==> config.mk <==
export PLATFORM = ihp-sg13g2
export DESIGN_NAME = pixel_out_fifo
export DESIGN_NICKNAME = d
export VERILOG_FILES = /design/src/rtl/pixel_out_fifo.sv
export SDC_FILE = /design/constraint.sdc
export NUM_CORES = 1
export LEC_CHECK = 0
export ABC_AREA = 1
export BUFFER_PORTS_ARGS = -buffer_cell sg13g2_buf_1
export CAP_MARGIN = 20
export CORE_ASPECT_RATIO = 0.7
export CORE_MARGIN = 20
export CORE_UTILIZATION = 55
export CTS_CLUSTER_DIAMETER = 100
export DETAILED_ROUTE_END_ITERATION = 10
export PLACE_DENSITY_LB_ADDON = 0.3
export SLEW_MARGIN = 10
export SYNTH_ARGS = -nofsm -noshare
export SYNTH_HDL_FRONTEND = slang
export SYNTH_SLANG_ARGS = --single-unit
export TNS_END_PERCENT = 100
==> constraint.sdc <==
create_clock -name clk -period 1.3 [get_ports clk]
set_input_delay 0.26 -clock clk [delete_from_list [all_inputs] [get_ports clk]]
set_output_delay 0.26 -clock clk [all_outputs]
set_load 0.01 [all_outputs]
==> src/rtl/pixel_out_fifo.sv <==
// First-word fall-through pixel FIFO at the end of the filter chain.
// Buffers {sof, r, g, b} pixels behind a valid/ready handshake and flags drops with a sticky overflow bit.
module pixel_out_fifo #(
  parameter int DEPTH = 16,
  parameter int AW    = 4
) (
  input  logic          clk,
  input  logic          rst,
  input  logic          in_valid,
  input  logic [7:0]    r_in,
  input  logic [7:0]    g_in,
  input  logic [7:0]    b_in,
  input  logic          sof_in,
  output logic          in_ready,
  output logic          out_valid,
  output logic [7:0]    r_out,
  output logic [7:0]    g_out,
  output logic [7:0]    b_out,
  output logic          sof_out,
  input  logic          out_ready,
  output logic [AW:0]   level,
  output logic          overflow,
  input  logic          clr_ovf
);

  typedef struct packed {
    logic       sof;
    logic [7:0] r;
    logic [7:0] g;
    logic [7:0] b;
  } pix_t;

  localparam logic [AW:0] FULL_CNT = (AW+1)'(DEPTH);

  pix_t          r_mem [DEPTH];
  logic [AW-1:0] r_wr_ptr;
  logic [AW-1:0] r_rd_ptr;
  logic [AW:0]   r_count;
  logic          r_ovf;

  logic w_push;
  logic w_pop;
  logic w_drop;
  pix_t w_head;

  // in_ready looks only at occupancy so a full FIFO never passes a pixel straight through
  assign in_ready  = (r_count != FULL_CNT);
  assign out_valid = (r_count != '0);
  assign w_push    = in_valid & in_ready;
  assign w_pop     = out_valid & out_ready;
  assign w_drop    = in_valid & ~in_ready;

  assign w_head   = r_mem[r_rd_ptr];
  assign sof_out  = w_head.sof;
  assign r_out    = w_head.r;
  assign g_out    = w_head.g;
  assign b_out    = w_head.b;
  assign level    = r_count;
  assign overflow = r_ovf;

  // Storage is not reset; entries are only observable once counted in
  always_ff @(posedge clk) begin
    if (w_push) r_mem[r_wr_ptr] <= '{sof: sof_in, r: r_in, g: g_in, b: b_in};
  end

  always_ff @(posedge clk or posedge rst) begin
    if (rst) begin
      r_wr_ptr <= '0;
      r_rd_ptr <= '0;
      r_count  <= '0;
    end else begin
      if (w_push) r_wr_ptr <= r_wr_ptr + 1'b1;
      if (w_pop)  r_rd_ptr <= r_rd_ptr + 1'b1;
      case ({w_push, w_pop})
        2'b10:   r_count <= r_count + 1'b1;
        2'b01:   r_count <= r_count - 1'b1;
        default: r_count <= r_count;
      endcase
    end
  end

  // A new drop outranks a coincident clear
  always_ff @(posedge clk or posedge rst) begin
    if (rst)          r_ovf <= 1'b0;
    else if (w_drop)  r_ovf <= 1'b1;
    else if (clr_ovf) r_ovf <= 1'b0;
  end

endmodule

==> reports/qor.txt, run 1 <==
Metal3 wire length: 38,700 microns
Comb power frac: 33.8%
Reg2reg end: r_mem[0][10]
Fraction of layout cells with a size suffix above 1: 19.4%
CP Class: reg -> out
Largest net degree at the start of global routing: 9
Max_cap viols: 0
Pins Over Slew Limit: 0
Cell area after placement: 40,900 sq um
Initial core utilization: 55.9%
DR WL/cell: 32.6 microns
CTS root buf: buf_16
Finished Cell Area: 49,100 sq um
Startpoint types: register
Synth Warn #: 1
Setup Skew: 0.00685 ns
P_sw: 16.5 mW
R2R cell count: 10
Fin. Hold Viols: 0
Final #Nets: 2,913
Initial antenna violation count: 0
Core ar.: 62,700 sq um
Pins over their fanout limit: 0
GPL Wtd Cong: 0.487
Die W: 342 microns
Mapped Area: 35,000 sq um
Die area: 85,800 sq um
Crit path launch: r_rd_ptr[0]
Static leakage: 1360 nW
Area grow syn2layout: 40.2%
Die height: 251 microns
Drt first-iter violations: 1,635
Detail Route Metal4 WL: 7950 microns
TritonRoute pass-1 iters: 5
Reg power frac: 47.0%
Final worst slack: -0.477 ns
Syn_area_per_cell: 16.4 sq um
Worst-margin pin slew: 0.364 ns
Req. time, crit path: 1.04 ns
Num CTS Buffers: 61
Syn Inst Count: 2,137
Final core occ: 78.4%
Port Buf Inserts: 62
Distinct cells, synth: 26
Hold Path Class: in -> reg
H-tree levels: 3
FMAX: 563 MHz
Sw frac: 28.4%
Worst-Skew Late Latency: 0.29 ns
Tap Count: 0
Clock slew at reported path FFs: 0.03 ns
Max FO, Critical Path: 6
Status: complete, but fails checks
Register area: 20,300 sq um
RSZ-0062 raised after global routing: yes
Failing checks: setup timing
RR Startpoint: level[0]
P per Cell Area: 1180 nW/um^2
Multi-input combinational cell area: 13,300 sq um
Clock Sinks: 414
Final-report setup violation count: 306
Crit path time final: 1.78 ns
Grt total ovfl: 0
First-pass GRT wire length: 121,000 microns
Cts hold-fix bufs: 0
Sequential share of the synthesized area: 57.9%
CP Capture Point: b_out[7]
# rows: 55
Routed wire length: 94,000 microns
CTS tree: done
HP Start: clr_ovf
Max clock buf depth: 3
Number of global-route vias before repair: 17,003
Post-route DRC: 0
Layout fillers: 2,120
Gr usage total: 11.9%
Final ANT Viol Nets: 0
Worst slew margin: 85.5%
Via density: 6.47
Fin crit share: 137%
Endpoint type of the worst setup path: output pin
DPL Wire Length: 57,700 microns
Ant. Diodes: 0
Internal: 41.6 mW
Critical path arrival: 1.52 ns
Yosys reg bits: 414
Worst vdd ir: 35.3 mV
IO Count: 63
Overall via count from detail_route: 18,660
Metal2 Wirelength: 47,100 microns
Clock Power Share: 19.2%
R2R setup slack: -0.20 ns
per-stage QoR:
stage               power, mW  hold WS [ns]  setup slack (ns)  setup TNS (ns)  instances
finish                   58.2         0.155            -0.477          -24.94       2886
global route             60.2        0.0974            -0.597          -45.91       2886
CTS                      54.4         0.115            -0.388          -11.30       2845
detailed placement       41.9         0.278            -0.177           -4.16       2751
global placement         41.3         0.275            -0.155           -2.44       2750
floorplan                35.3         0.266           0.00700               0       2536
power groups by stage:
stage	combinational, mW	clock, mW	sequential [mW]
final	19.7	11.2	27.3
after global routing	21.0	11.6	27.6
after CTS	16.4	11.1	26.9
after detailed placement	14.9	0	27.0
after global placement	14.4	0	26.9
after floorplan	9.03	0	26.2
synthesized netlist by cell type (all sizes together):
| library cell | number | area, sq um |
|---|---|---|
| dfrbpq | 414 | 20300 |
| a21oi | 81 | 740 |
| o21ai | 456 | 4140 |
| nor2 | 43 | 323 |
| a22oi | 31 | 336 |
| or2 | 1 | 10.9 |
| a221oi | 27 | 392 |
| nor3 | 13 | 147 |
| nor2b | 12 | 112 |
| nor4 | 1 | 10.9 |
| buf | 200 | 1720 |
| mux2 | 7 | 127 |
| tiehi | 1 | 7.26 |
| nand2b | 144 | 1310 |
| nand3 | 151 | 1370 |
| xnor2 | 7 | 102 |
| nand2 | 494 | 3620 |
| inv | 54 | 305 |
worst min-delay path by stage:
stage,endpoint,slack [ns],cells after the start
3_3_place_gp,overflow,0.27,2
6_report,overflow,0.16,3
5_1_grt,overflow,0.1,3
3_5_place_dp,r_mem[13][6],0.28,2
2_1_floorplan,r_mem[0][0],0.27,2
4_1_cts,overflow,0.11,3
cell type report:
cell class                 count  area share [%]
clock inverter                 1          0.0148
timing repair buffer         484            19.1
clock buffer                  65            6.00
multi-input combinational   1468            27.0
sequential                   414            41.3
inverter                      54           0.668
tie                          400            5.91
layer usage:
metal   up-vias  GRT usage, %  part of all wire, %
Metal5        -             0                 0.23
Metal3     1138          19.4                   41
Metal2     8887          29.2                   50
Metal4       29         0.212                  8.5
Metal1     8606             -                    -
registers in the layout (all words and copies together) (netlist names):
name	flops
r_wr_ptr	4
r_rd_ptr	4
r_mem	400
overflow	1
level	5
critical path, stage by stage (launching register included):
cell      delay, ns
dfrbpq_2       0.21
buf_8          0.11
buf_2          0.09
o21ai_1        0.12
a21oi_1        0.06
a221oi_1       0.15
nor2_1         0.07
o21ai_1        0.19
nand2_2        0.11
buf_2          0.11
logic make-up after synthesis:
| logic type | count (synthesis) | synth area share, % |
|---|---|---|
| buffers and inverters | 254 | 5.77 |
| flip-flops | 414 | 57.9 |
| other | 1 | 0.0207 |
| AND/OR/NAND/NOR | 859 | 19.7 |
| AO/OA/AOI/OAI | 595 | 16.0 |
| XOR/XNOR | 7 | 0.290 |
| multiplexers | 7 | 0.362 |
cells in the final DEF (no fill, tap or decap), types with 43 or more instances in the layout:
cell	synthesis	routed
dfrbpq_1	414	406
tiehi	1	400
buf_8	3	119
nand2_1	485	377
buf_1	78	159
a21oi_1	80	70
inv_1	48	43
nand3_1	151	151
buf_16	0	158
nand2_2	9	117
o21ai_1	456	456
nand2b_1	144	144
buf_2	119	79
what timing repair did:
item	in CTS	in global routing
pin swaps	37	60
setup endpoints to repair	102	348
setup buffers	29	51
resized for setup	167	401
Note: power is estimated with default switching activity, not from simulation.
==> run 2: changes to the inputs <==
--- a/config.mk
+++ b/config.mk
@@ -14,6 +14,7 @@
 export CTS_CLUSTER_DIAMETER = 100
 export DETAILED_ROUTE_END_ITERATION = 10
 export PLACE_DENSITY_LB_ADDON = 0.3
+export RECOVER_POWER = 25
 export SLEW_MARGIN = 10
 export SYNTH_ARGS = -nofsm -noshare
 export SYNTH_HDL_FRONTEND = slang
==> reports/qor.txt, run 2 (synthesis results as in run 1) <==
Crit path time final: 1.77 ns (-0.00250 ns)
CP Depth: 9 (unchanged)
Die height: 251 microns (unchanged)
Hold_ws: 0.154 ns (-0.00122 ns)
Hold Path Class: in -> reg
RR Startpoint: level[0]
Reg2reg end: r_mem[0][10]
Initial antenna violation count: 0 (unchanged)
Metal2 Wirelength: 47,100 microns (about the same)
First-pass GRT wire length: 121,000 microns (unchanged)
Worst-margin pin slew: 0.369 ns (+0.00520 ns)
Tap Count: 0 (unchanged)
P per Cell Area: 1180 nW/um^2 (about the same)
Num CTS Buffers: 61 (unchanged)
Max clock buf depth: 3 (unchanged)
Metal3 wire length: 38,700 microns (about the same)
Most common cell after layout, fill and taps aside: o21ai_1
Area grow syn2layout: 40.1% (about the same)
Gr usage total: 11.9% (unchanged)
IO Count: 63 (unchanged)
Die area: 85,800 sq um (unchanged)
Ant. Diodes: 0 (unchanged)
Worst slew margin: 85.3% (-0.21 points)
Worst vdd ir: 35.1 mV (-0.32%)
Top cell family by delay on the critical path: compound AO/OA/AOI/OAI gates
Initial core utilization: 55.9% (unchanged)
Drt first-iter violations: 1,651 (+0.98%)
Setup Skew: 0.00826 ns (+0.00141 ns)
Final #Nets: 2,913 (unchanged)
R2R cell count: 10 (unchanged)
Crit path launch: r_rd_ptr[0]
Number of global-route vias before repair: 17,003 (unchanged)
Req. time, crit path: 1.04 ns (about the same)
Via density: 6.46 (-0.13%)
Largest net degree at the start of global routing: 9 (unchanged)
Final-report setup violation count: 425 (+39%)
CP Capture Point: b_out[7]
H-tree levels: 3 (unchanged)
Startpoint types: register
Max_cap viols: 0 (unchanged)
WP buf/inv: 3 (unchanged)
FMAX: 564 MHz (+0.14%)
Non-Filler Instances: 2,886 (unchanged)
Max reg flops: 400 (unchanged)
Failing checks: setup timing
Pins over their fanout limit: 0 (unchanged)
Finished Cell Area: 49,100 sq um (about the same)
CTS root buf: buf_16
Overall via count from detail_route: 18,635 (-0.13%)
Port Buf Inserts: 62 (unchanged)
Detail Route Metal4 WL: 7940 microns (-0.14%)
DR WL/cell: 32.5 microns (about the same)
Final ANT Viol Nets: 0 (unchanged)
Most frequent cells in the layout: o21ai_1 (456), dfrbpq_1 (409), tiehi (400)
Die W: 342 microns (unchanged)
Reg with most FFs: r_mem
TritonRoute pass-1 iters: 5 (unchanged)
R2R setup slack: -0.32 ns (-0.12 ns)
Core ar.: 62,700 sq um (unchanged)
Fin crit share: 136% (-0.19 points)
Clock slew at reported path FFs: 0.03 ns (about the same)
CP Cell Sequence: buf_8 > buf_2 > o21ai_1 > a21oi_1 > a221oi_1 > nor2_1 > o21ai_1 > nand2_2 > buf_2
Critical path arrival: 1.51 ns (about the same)
GPL Wtd Cong: 0.487 (unchanged)
CTS tree: done
Routed wire length: 93,900 microns (about the same)
Max FO, Critical Path: 6 (unchanged)
Final core occ: 78.3% (about the same)
Static leakage: 1360 nW (about the same)
Total power: 58.2 mW (about the same)
Cell area after placement: 40,900 sq um (unchanged)
Worst-Skew Late Latency: 0.29 ns (about the same)
Status: complete, but fails checks
Fraction of layout cells with a size suffix above 1: 19.0% (-0.38 points)
Placed cell count: 2,751 (unchanged)
Final worst slack: -0.474 ns (+0.00250 ns)
CP Class: reg -> out
Endpoint type of the worst setup path: output pin
Post-route DRC: 0 (unchanged)
CP max stage delay: 0.21 ns (about the same)
Fin Setup TNS: -70.28 ns (-45.34 ns)
Clock Sinks: 414 (unchanged)
Grt total ovfl: 0 (unchanged)
DPL Wire Length: 57,700 microns (unchanged)
Pins Over Slew Limit: 0 (unchanged)
RSZ-0062 raised after global routing: yes
# rows: 55 (unchanged)
Fin. Hold Viols: 0 (unchanged)
Setup WS pre-CTS: -0.177 ns (unchanged)
CP max-delay cell: dfrbpq_2
==> run 2: changes by cell type in the layout (fill, tap and decap cells not counted) <==
cell      change
inv_1         +2
inv_2         -2
nand2_1       +1
nor2b_2       -1
dfrbpq_2      -3
dfrbpq_1      +3
nor2_1        +2
buf_2         -1
nor2_2        -2
buf_4         -1
buf_1         +2
nand2_2       -1
nor2b_1       +1
==> run 2: area by class of cell <==
type                    count  area (sq um)
inverters                  54           325
repair buffers            484          9380
clock buffers              65          2950
multi-input cells        1468         13200
flip-flops and latches    414         20300
clock inverters             1          7.26
tie cells                 400          2900
fillers                  2131         13600
==> run 2: what timing repair did <==
item / in CTS / in global routing
resized for setup: 167 / 401
pin swaps: 37 / 60
setup buffers: 29 / 51
endpoints found under the setup margin: 102 / 348
hold buffers: 0 / 0
hold endpoints to repair: 0 / 0
cloned: 0 / 0
==> run 2: metal layers <==
layer | vias up | part of all wire, % | global-route usage, %
Metal1 | 8608 | - | -
Metal2 | 8895 | 50 | 29.2
Metal3 | 1114 | 41 | 19.4
Metal4 | 18 | 8.5 | 0.212
Metal5 | - | 0.18 | 0
==> run 2: worst min-delay path by stage <==
stage | start | end | slack [ns] | cells past startpoint
after floorplan | r_mem[0][0] | r_mem[0][0] | 0.27 | 2
after global placement | overflow | overflow | 0.27 | 2
after detailed placement | r_mem[13][6] | r_mem[13][6] | 0.28 | 2
after CTS | clr_ovf | overflow | 0.11 | 3
after global routing | clr_ovf | overflow | 0.1 | 3
final | clr_ovf | overflow | 0.15 | 3
==> run 2: worst register-to-register path, stage delays in order, from the launching register on <==
cell,delay (ns)
dfrbpq_1,0.20
nor2_1,0.07
nand3_1,0.05
nand2_1,0.21
buf_2,0.14
nor3_2,0.13
buf_2,0.14
nand2_2,0.10
buf_16,0.13
buf_16,0.09
o21ai_1,0.19
==> run 2: power breakdown <==
| part | internal [mW] | switching (mW) | total, mW |
|---|---|---|---|
| Sequential | 25.0 | 2.35 | 27.3 |
| Clock | 7.27 | 3.91 | 11.2 |
| Combinational | 9.41 | 10.3 | 19.7 |
| Total | 41.6 | 16.5 | 58.2 |
==> run 3: changes to the inputs <==
--- a/config.mk
+++ b/config.mk
@@ -6,12 +6,13 @@
 export NUM_CORES = 1
 export LEC_CHECK = 0
 export ABC_AREA = 1
-export BUFFER_PORTS_ARGS = -buffer_cell sg13g2_buf_1
+export BUFFER_PORTS_ARGS = -buffer_cell sg13g2_buf_2
 export CAP_MARGIN = 20
 export CORE_ASPECT_RATIO = 0.7
 export CORE_MARGIN = 20
 export CORE_UTILIZATION = 55
 export CTS_CLUSTER_DIAMETER = 100
+export CTS_CLUSTER_SIZE = 8
 export DETAILED_ROUTE_END_ITERATION = 10
 export PLACE_DENSITY_LB_ADDON = 0.3
 export RECOVER_POWER = 25
==> reports/qor.txt, run 3 (synthesis results as in run 1) <==
Die height: 251 microns (unchanged)
Layout fillers: 2,160 (+1.4%)
Pins over their fanout limit: 0 (unchanged)
Ant. Diodes: 0 (unchanged)
Final ANT Viol Nets: 0 (unchanged)
Final worst slack: -0.483 ns (-0.00872 ns)
Routed wire length: 95,000 microns (+1.2%)
Total power: 59.0 mW (+1.5%)
Top cell family by delay on the critical path: buffers and inverters
R2R setup slack: -0.28 ns (+0.04 ns)
Startpoint types: register
# rows: 55 (unchanged)
Initial core utilization: 55.9% (unchanged)
Setup WS pre-CTS: -0.152 ns (+0.0249 ns)
Metal3 GRT Util: 18.1% (-1.3 points)
Crit path time final: 1.78 ns (+0.00872 ns)
CTS root buf: buf_16
Number of global-route vias before repair: 16,933 (-0.41%)
GPL Wtd Cong: 0.483 (-0.88%)
Max_cap viols: 0 (unchanged)
Drt first-iter violations: 1,579 (-4.4%)
HP Start: in_valid
RSZ-0062 raised after global routing: yes
First-pass GRT wire length: 120,000 microns (-0.21%)
Finished Cell Area: 49,200 sq um (+0.21%)
Pins Over Slew Limit: 0 (unchanged)
H-tree levels: 3 (unchanged)
DPL Wire Length: 57,900 microns (+0.43%)
Internal: 42.3 mW (+1.5%)
Cts hold-fix bufs: 0 (unchanged)
CP Class: reg -> out
Cell area after placement: 40,900 sq um (about the same)
Clock Power Share: 19.0% (-0.2 points)
Max clock buf depth: 3 (unchanged)
WP buf/inv: 7 (+4)
Gr usage total: 11.8% (-0.075 points)
Comb power frac: 34.6% (+0.8 points)
Port Buf Inserts: 62 (unchanged)
Most Crowded Layer GR: Metal2
Die W: 342 microns (unchanged)
Req. time, crit path: 1.04 ns (about the same)
RR Startpoint: level[2]
DR WL/cell: 32.5 microns (about the same)
Critical path arrival: 1.52 ns (about the same)
Overall via count from detail_route: 19,021 (+2.1%)
Num CTS Buffers: 61 (unchanged)
P_sw: 16.7 mW (+1.3%)
Hold Path Class: in -> reg
Fraction of layout cells with a size suffix above 1: 18.8% (-0.23 points)
Area grow syn2layout: 40.4%
Fin. Hold Viols: 0 (unchanged)
Die area: 85,800 sq um (unchanged)
Initial antenna violation count: 0 (unchanged)
Fin crit share: 137% (+0.67 points)
Fin Setup TNS: -59.66 ns (+10.62 ns)
Sw frac: 28.4% (-0.033 points)
Reg power frac: 46.3% (-0.7 points)
Final-report setup violation count: 423 (-0.47%)
Worst vdd ir: 39.5 mV (+12%)
Setup Skew: 0.00718 ns (-0.00109 ns)
Worst-margin pin slew: 0.339 ns (-0.0308 ns)
Clock slew at reported path FFs: 0.03 ns (about the same)
Grt Metal2 use: 30.3% (+1.2 points)
Reg with most FFs: r_mem
Endpoint type of the worst setup path: output pin
Most frequent cells in the layout: o21ai_1 (456), dfrbpq_1 (408), nand2_1 (405)
P per Cell Area: 1200 nW/um^2 (+1.2%)
Worst slew margin: 86.5% (+1.2 points)
Largest net degree at the start of global routing: 9 (unchanged)
Worst-Skew Late Latency: 0.29 ns (about the same)
CP Cell Sequence: buf_8 > nand2_2 > inv_4 > buf_16 > buf_8 > buf_8 > buf_8 > a21oi_1 > nand3_1 > nand3_1 > nand2_1 > buf_2
Routing usage on Metal4: 0.343% (+0.13 points)
Max reg flops: 400 (unchanged)
Core ar.: 62,700 sq um (unchanged)
CP max stage delay: 0.21 ns (about the same)
Grt total ovfl: 0 (unchanged)
CTS tree: done
Failing checks: setup timing
Static leakage: 1360 nW (-0.23%)
Tap Count: 0 (unchanged)
Status: complete, but fails checks
FMAX: 561 MHz (-0.49%)
Cell with the most instances on the worst path: buf_8
Clock Sinks: 414 (unchanged)
TritonRoute pass-1 iters: 5 (unchanged)
Max FO, Critical Path: 8 (+2)
WHS Path Cells: 3 (unchanged)
Post-route DRC: 0 (unchanged)
Final #Nets: 2,948 (+1.2%)
Reg2reg end: r_mem[12][3]
IO Count: 63 (unchanged)
Most common cell after layout, fill and taps aside: o21ai_1
Via density: 6.51 (+0.85%)
CP max-delay cell: dfrbpq_2
Hold endpoint: overflow
R2R cell count: 12 (+2)
==> run 3: changes by cell type in the layout (fill, tap and decap cells not counted), moves of 10 or more <==
cell	before	now
nand2_1	378	405
buf_1	161	180
buf_2	78	97
nand2_2	116	89
a21oi_1	70	60
a21oi_2	11	21
==> run 3: area by class of cell <==
cell class	count	area (sq um)	area share, %
sequential	414	20300	41.2
multi-input combinational	1468	13200	26.8
timing repair buffer	519	9530	19.4
clock buffer	65	2950	5.99
tie	400	2900	5.90
inverter	54	321	0.653
clock inverter	1	7.26	0.0148
==> run 3: how the worst max path moves through the flow <==
stage | slack, ns | to | depth (start not counted) | startpoint
6_report | -0.48 | b_out[3] | 12 | r_rd_ptr[1]
5_1_grt | -0.58 | r_out[2] | 10 | r_rd_ptr[1]
4_1_cts | -0.39 | r_out[2] | 7 | r_rd_ptr[0]
3_5_place_dp | -0.15 | g_out[4] | 10 | r_rd_ptr[1]
3_3_place_gp | -0.13 | sof_out | 10 | r_rd_ptr[1]
2_1_floorplan | 0.007 | level[4] | 12 | level[0]
==> run 3: worst min-delay path, stage by stage <==
cell	delay, ns
buf_2	0.06
inv_1	0.03
o21ai_1	0.06
==> run 3: power by group through the flow <==
stage               combinational, mW  sequential, mW  clock, mW
floorplan                        9.03            26.2          0
global placement                 14.7            26.9          0
detailed placement               15.3            27.1          0
CTS                              17.0            27.0       11.1
global route                     21.9            27.6       11.6
finish                           20.4            27.3       11.2
==> run 3: through the flow <==
| step | hold WS (ns) | util (%) | cells |
|---|---|---|---|
| final | 0.163 | 78.5 | 2921 |
| after global routing | 0.136 | 78.5 | 2921 |
| after CTS | 0.131 | 71.8 | 2830 |
| after detailed placement | 0.278 | 65.3 | 2753 |
| after global placement | 0.276 | 65.3 | 2753 |
| after floorplan | 0.266 | - | 2536 |
==> run 3: per-layer routing <==
| metal | part of all wire (%) | up-vias | wire [microns] |
|---|---|---|---|
| Metal5 | 0.20 | - | 192 |
| Metal3 | 39 | 1345 | 36900 |
| Metal1 | - | 8686 | - |
| Metal2 | 50 | 8964 | 47500 |
| Metal4 | 11 | 26 | 10500 |
==> run 3: repair_timing <==
item                                    CTS  global route
cloned                                    0             0
setup buffers                            12            96
pin swaps                                69            74
endpoints found under the setup margin   98           333
gates resized for setup                 128           384
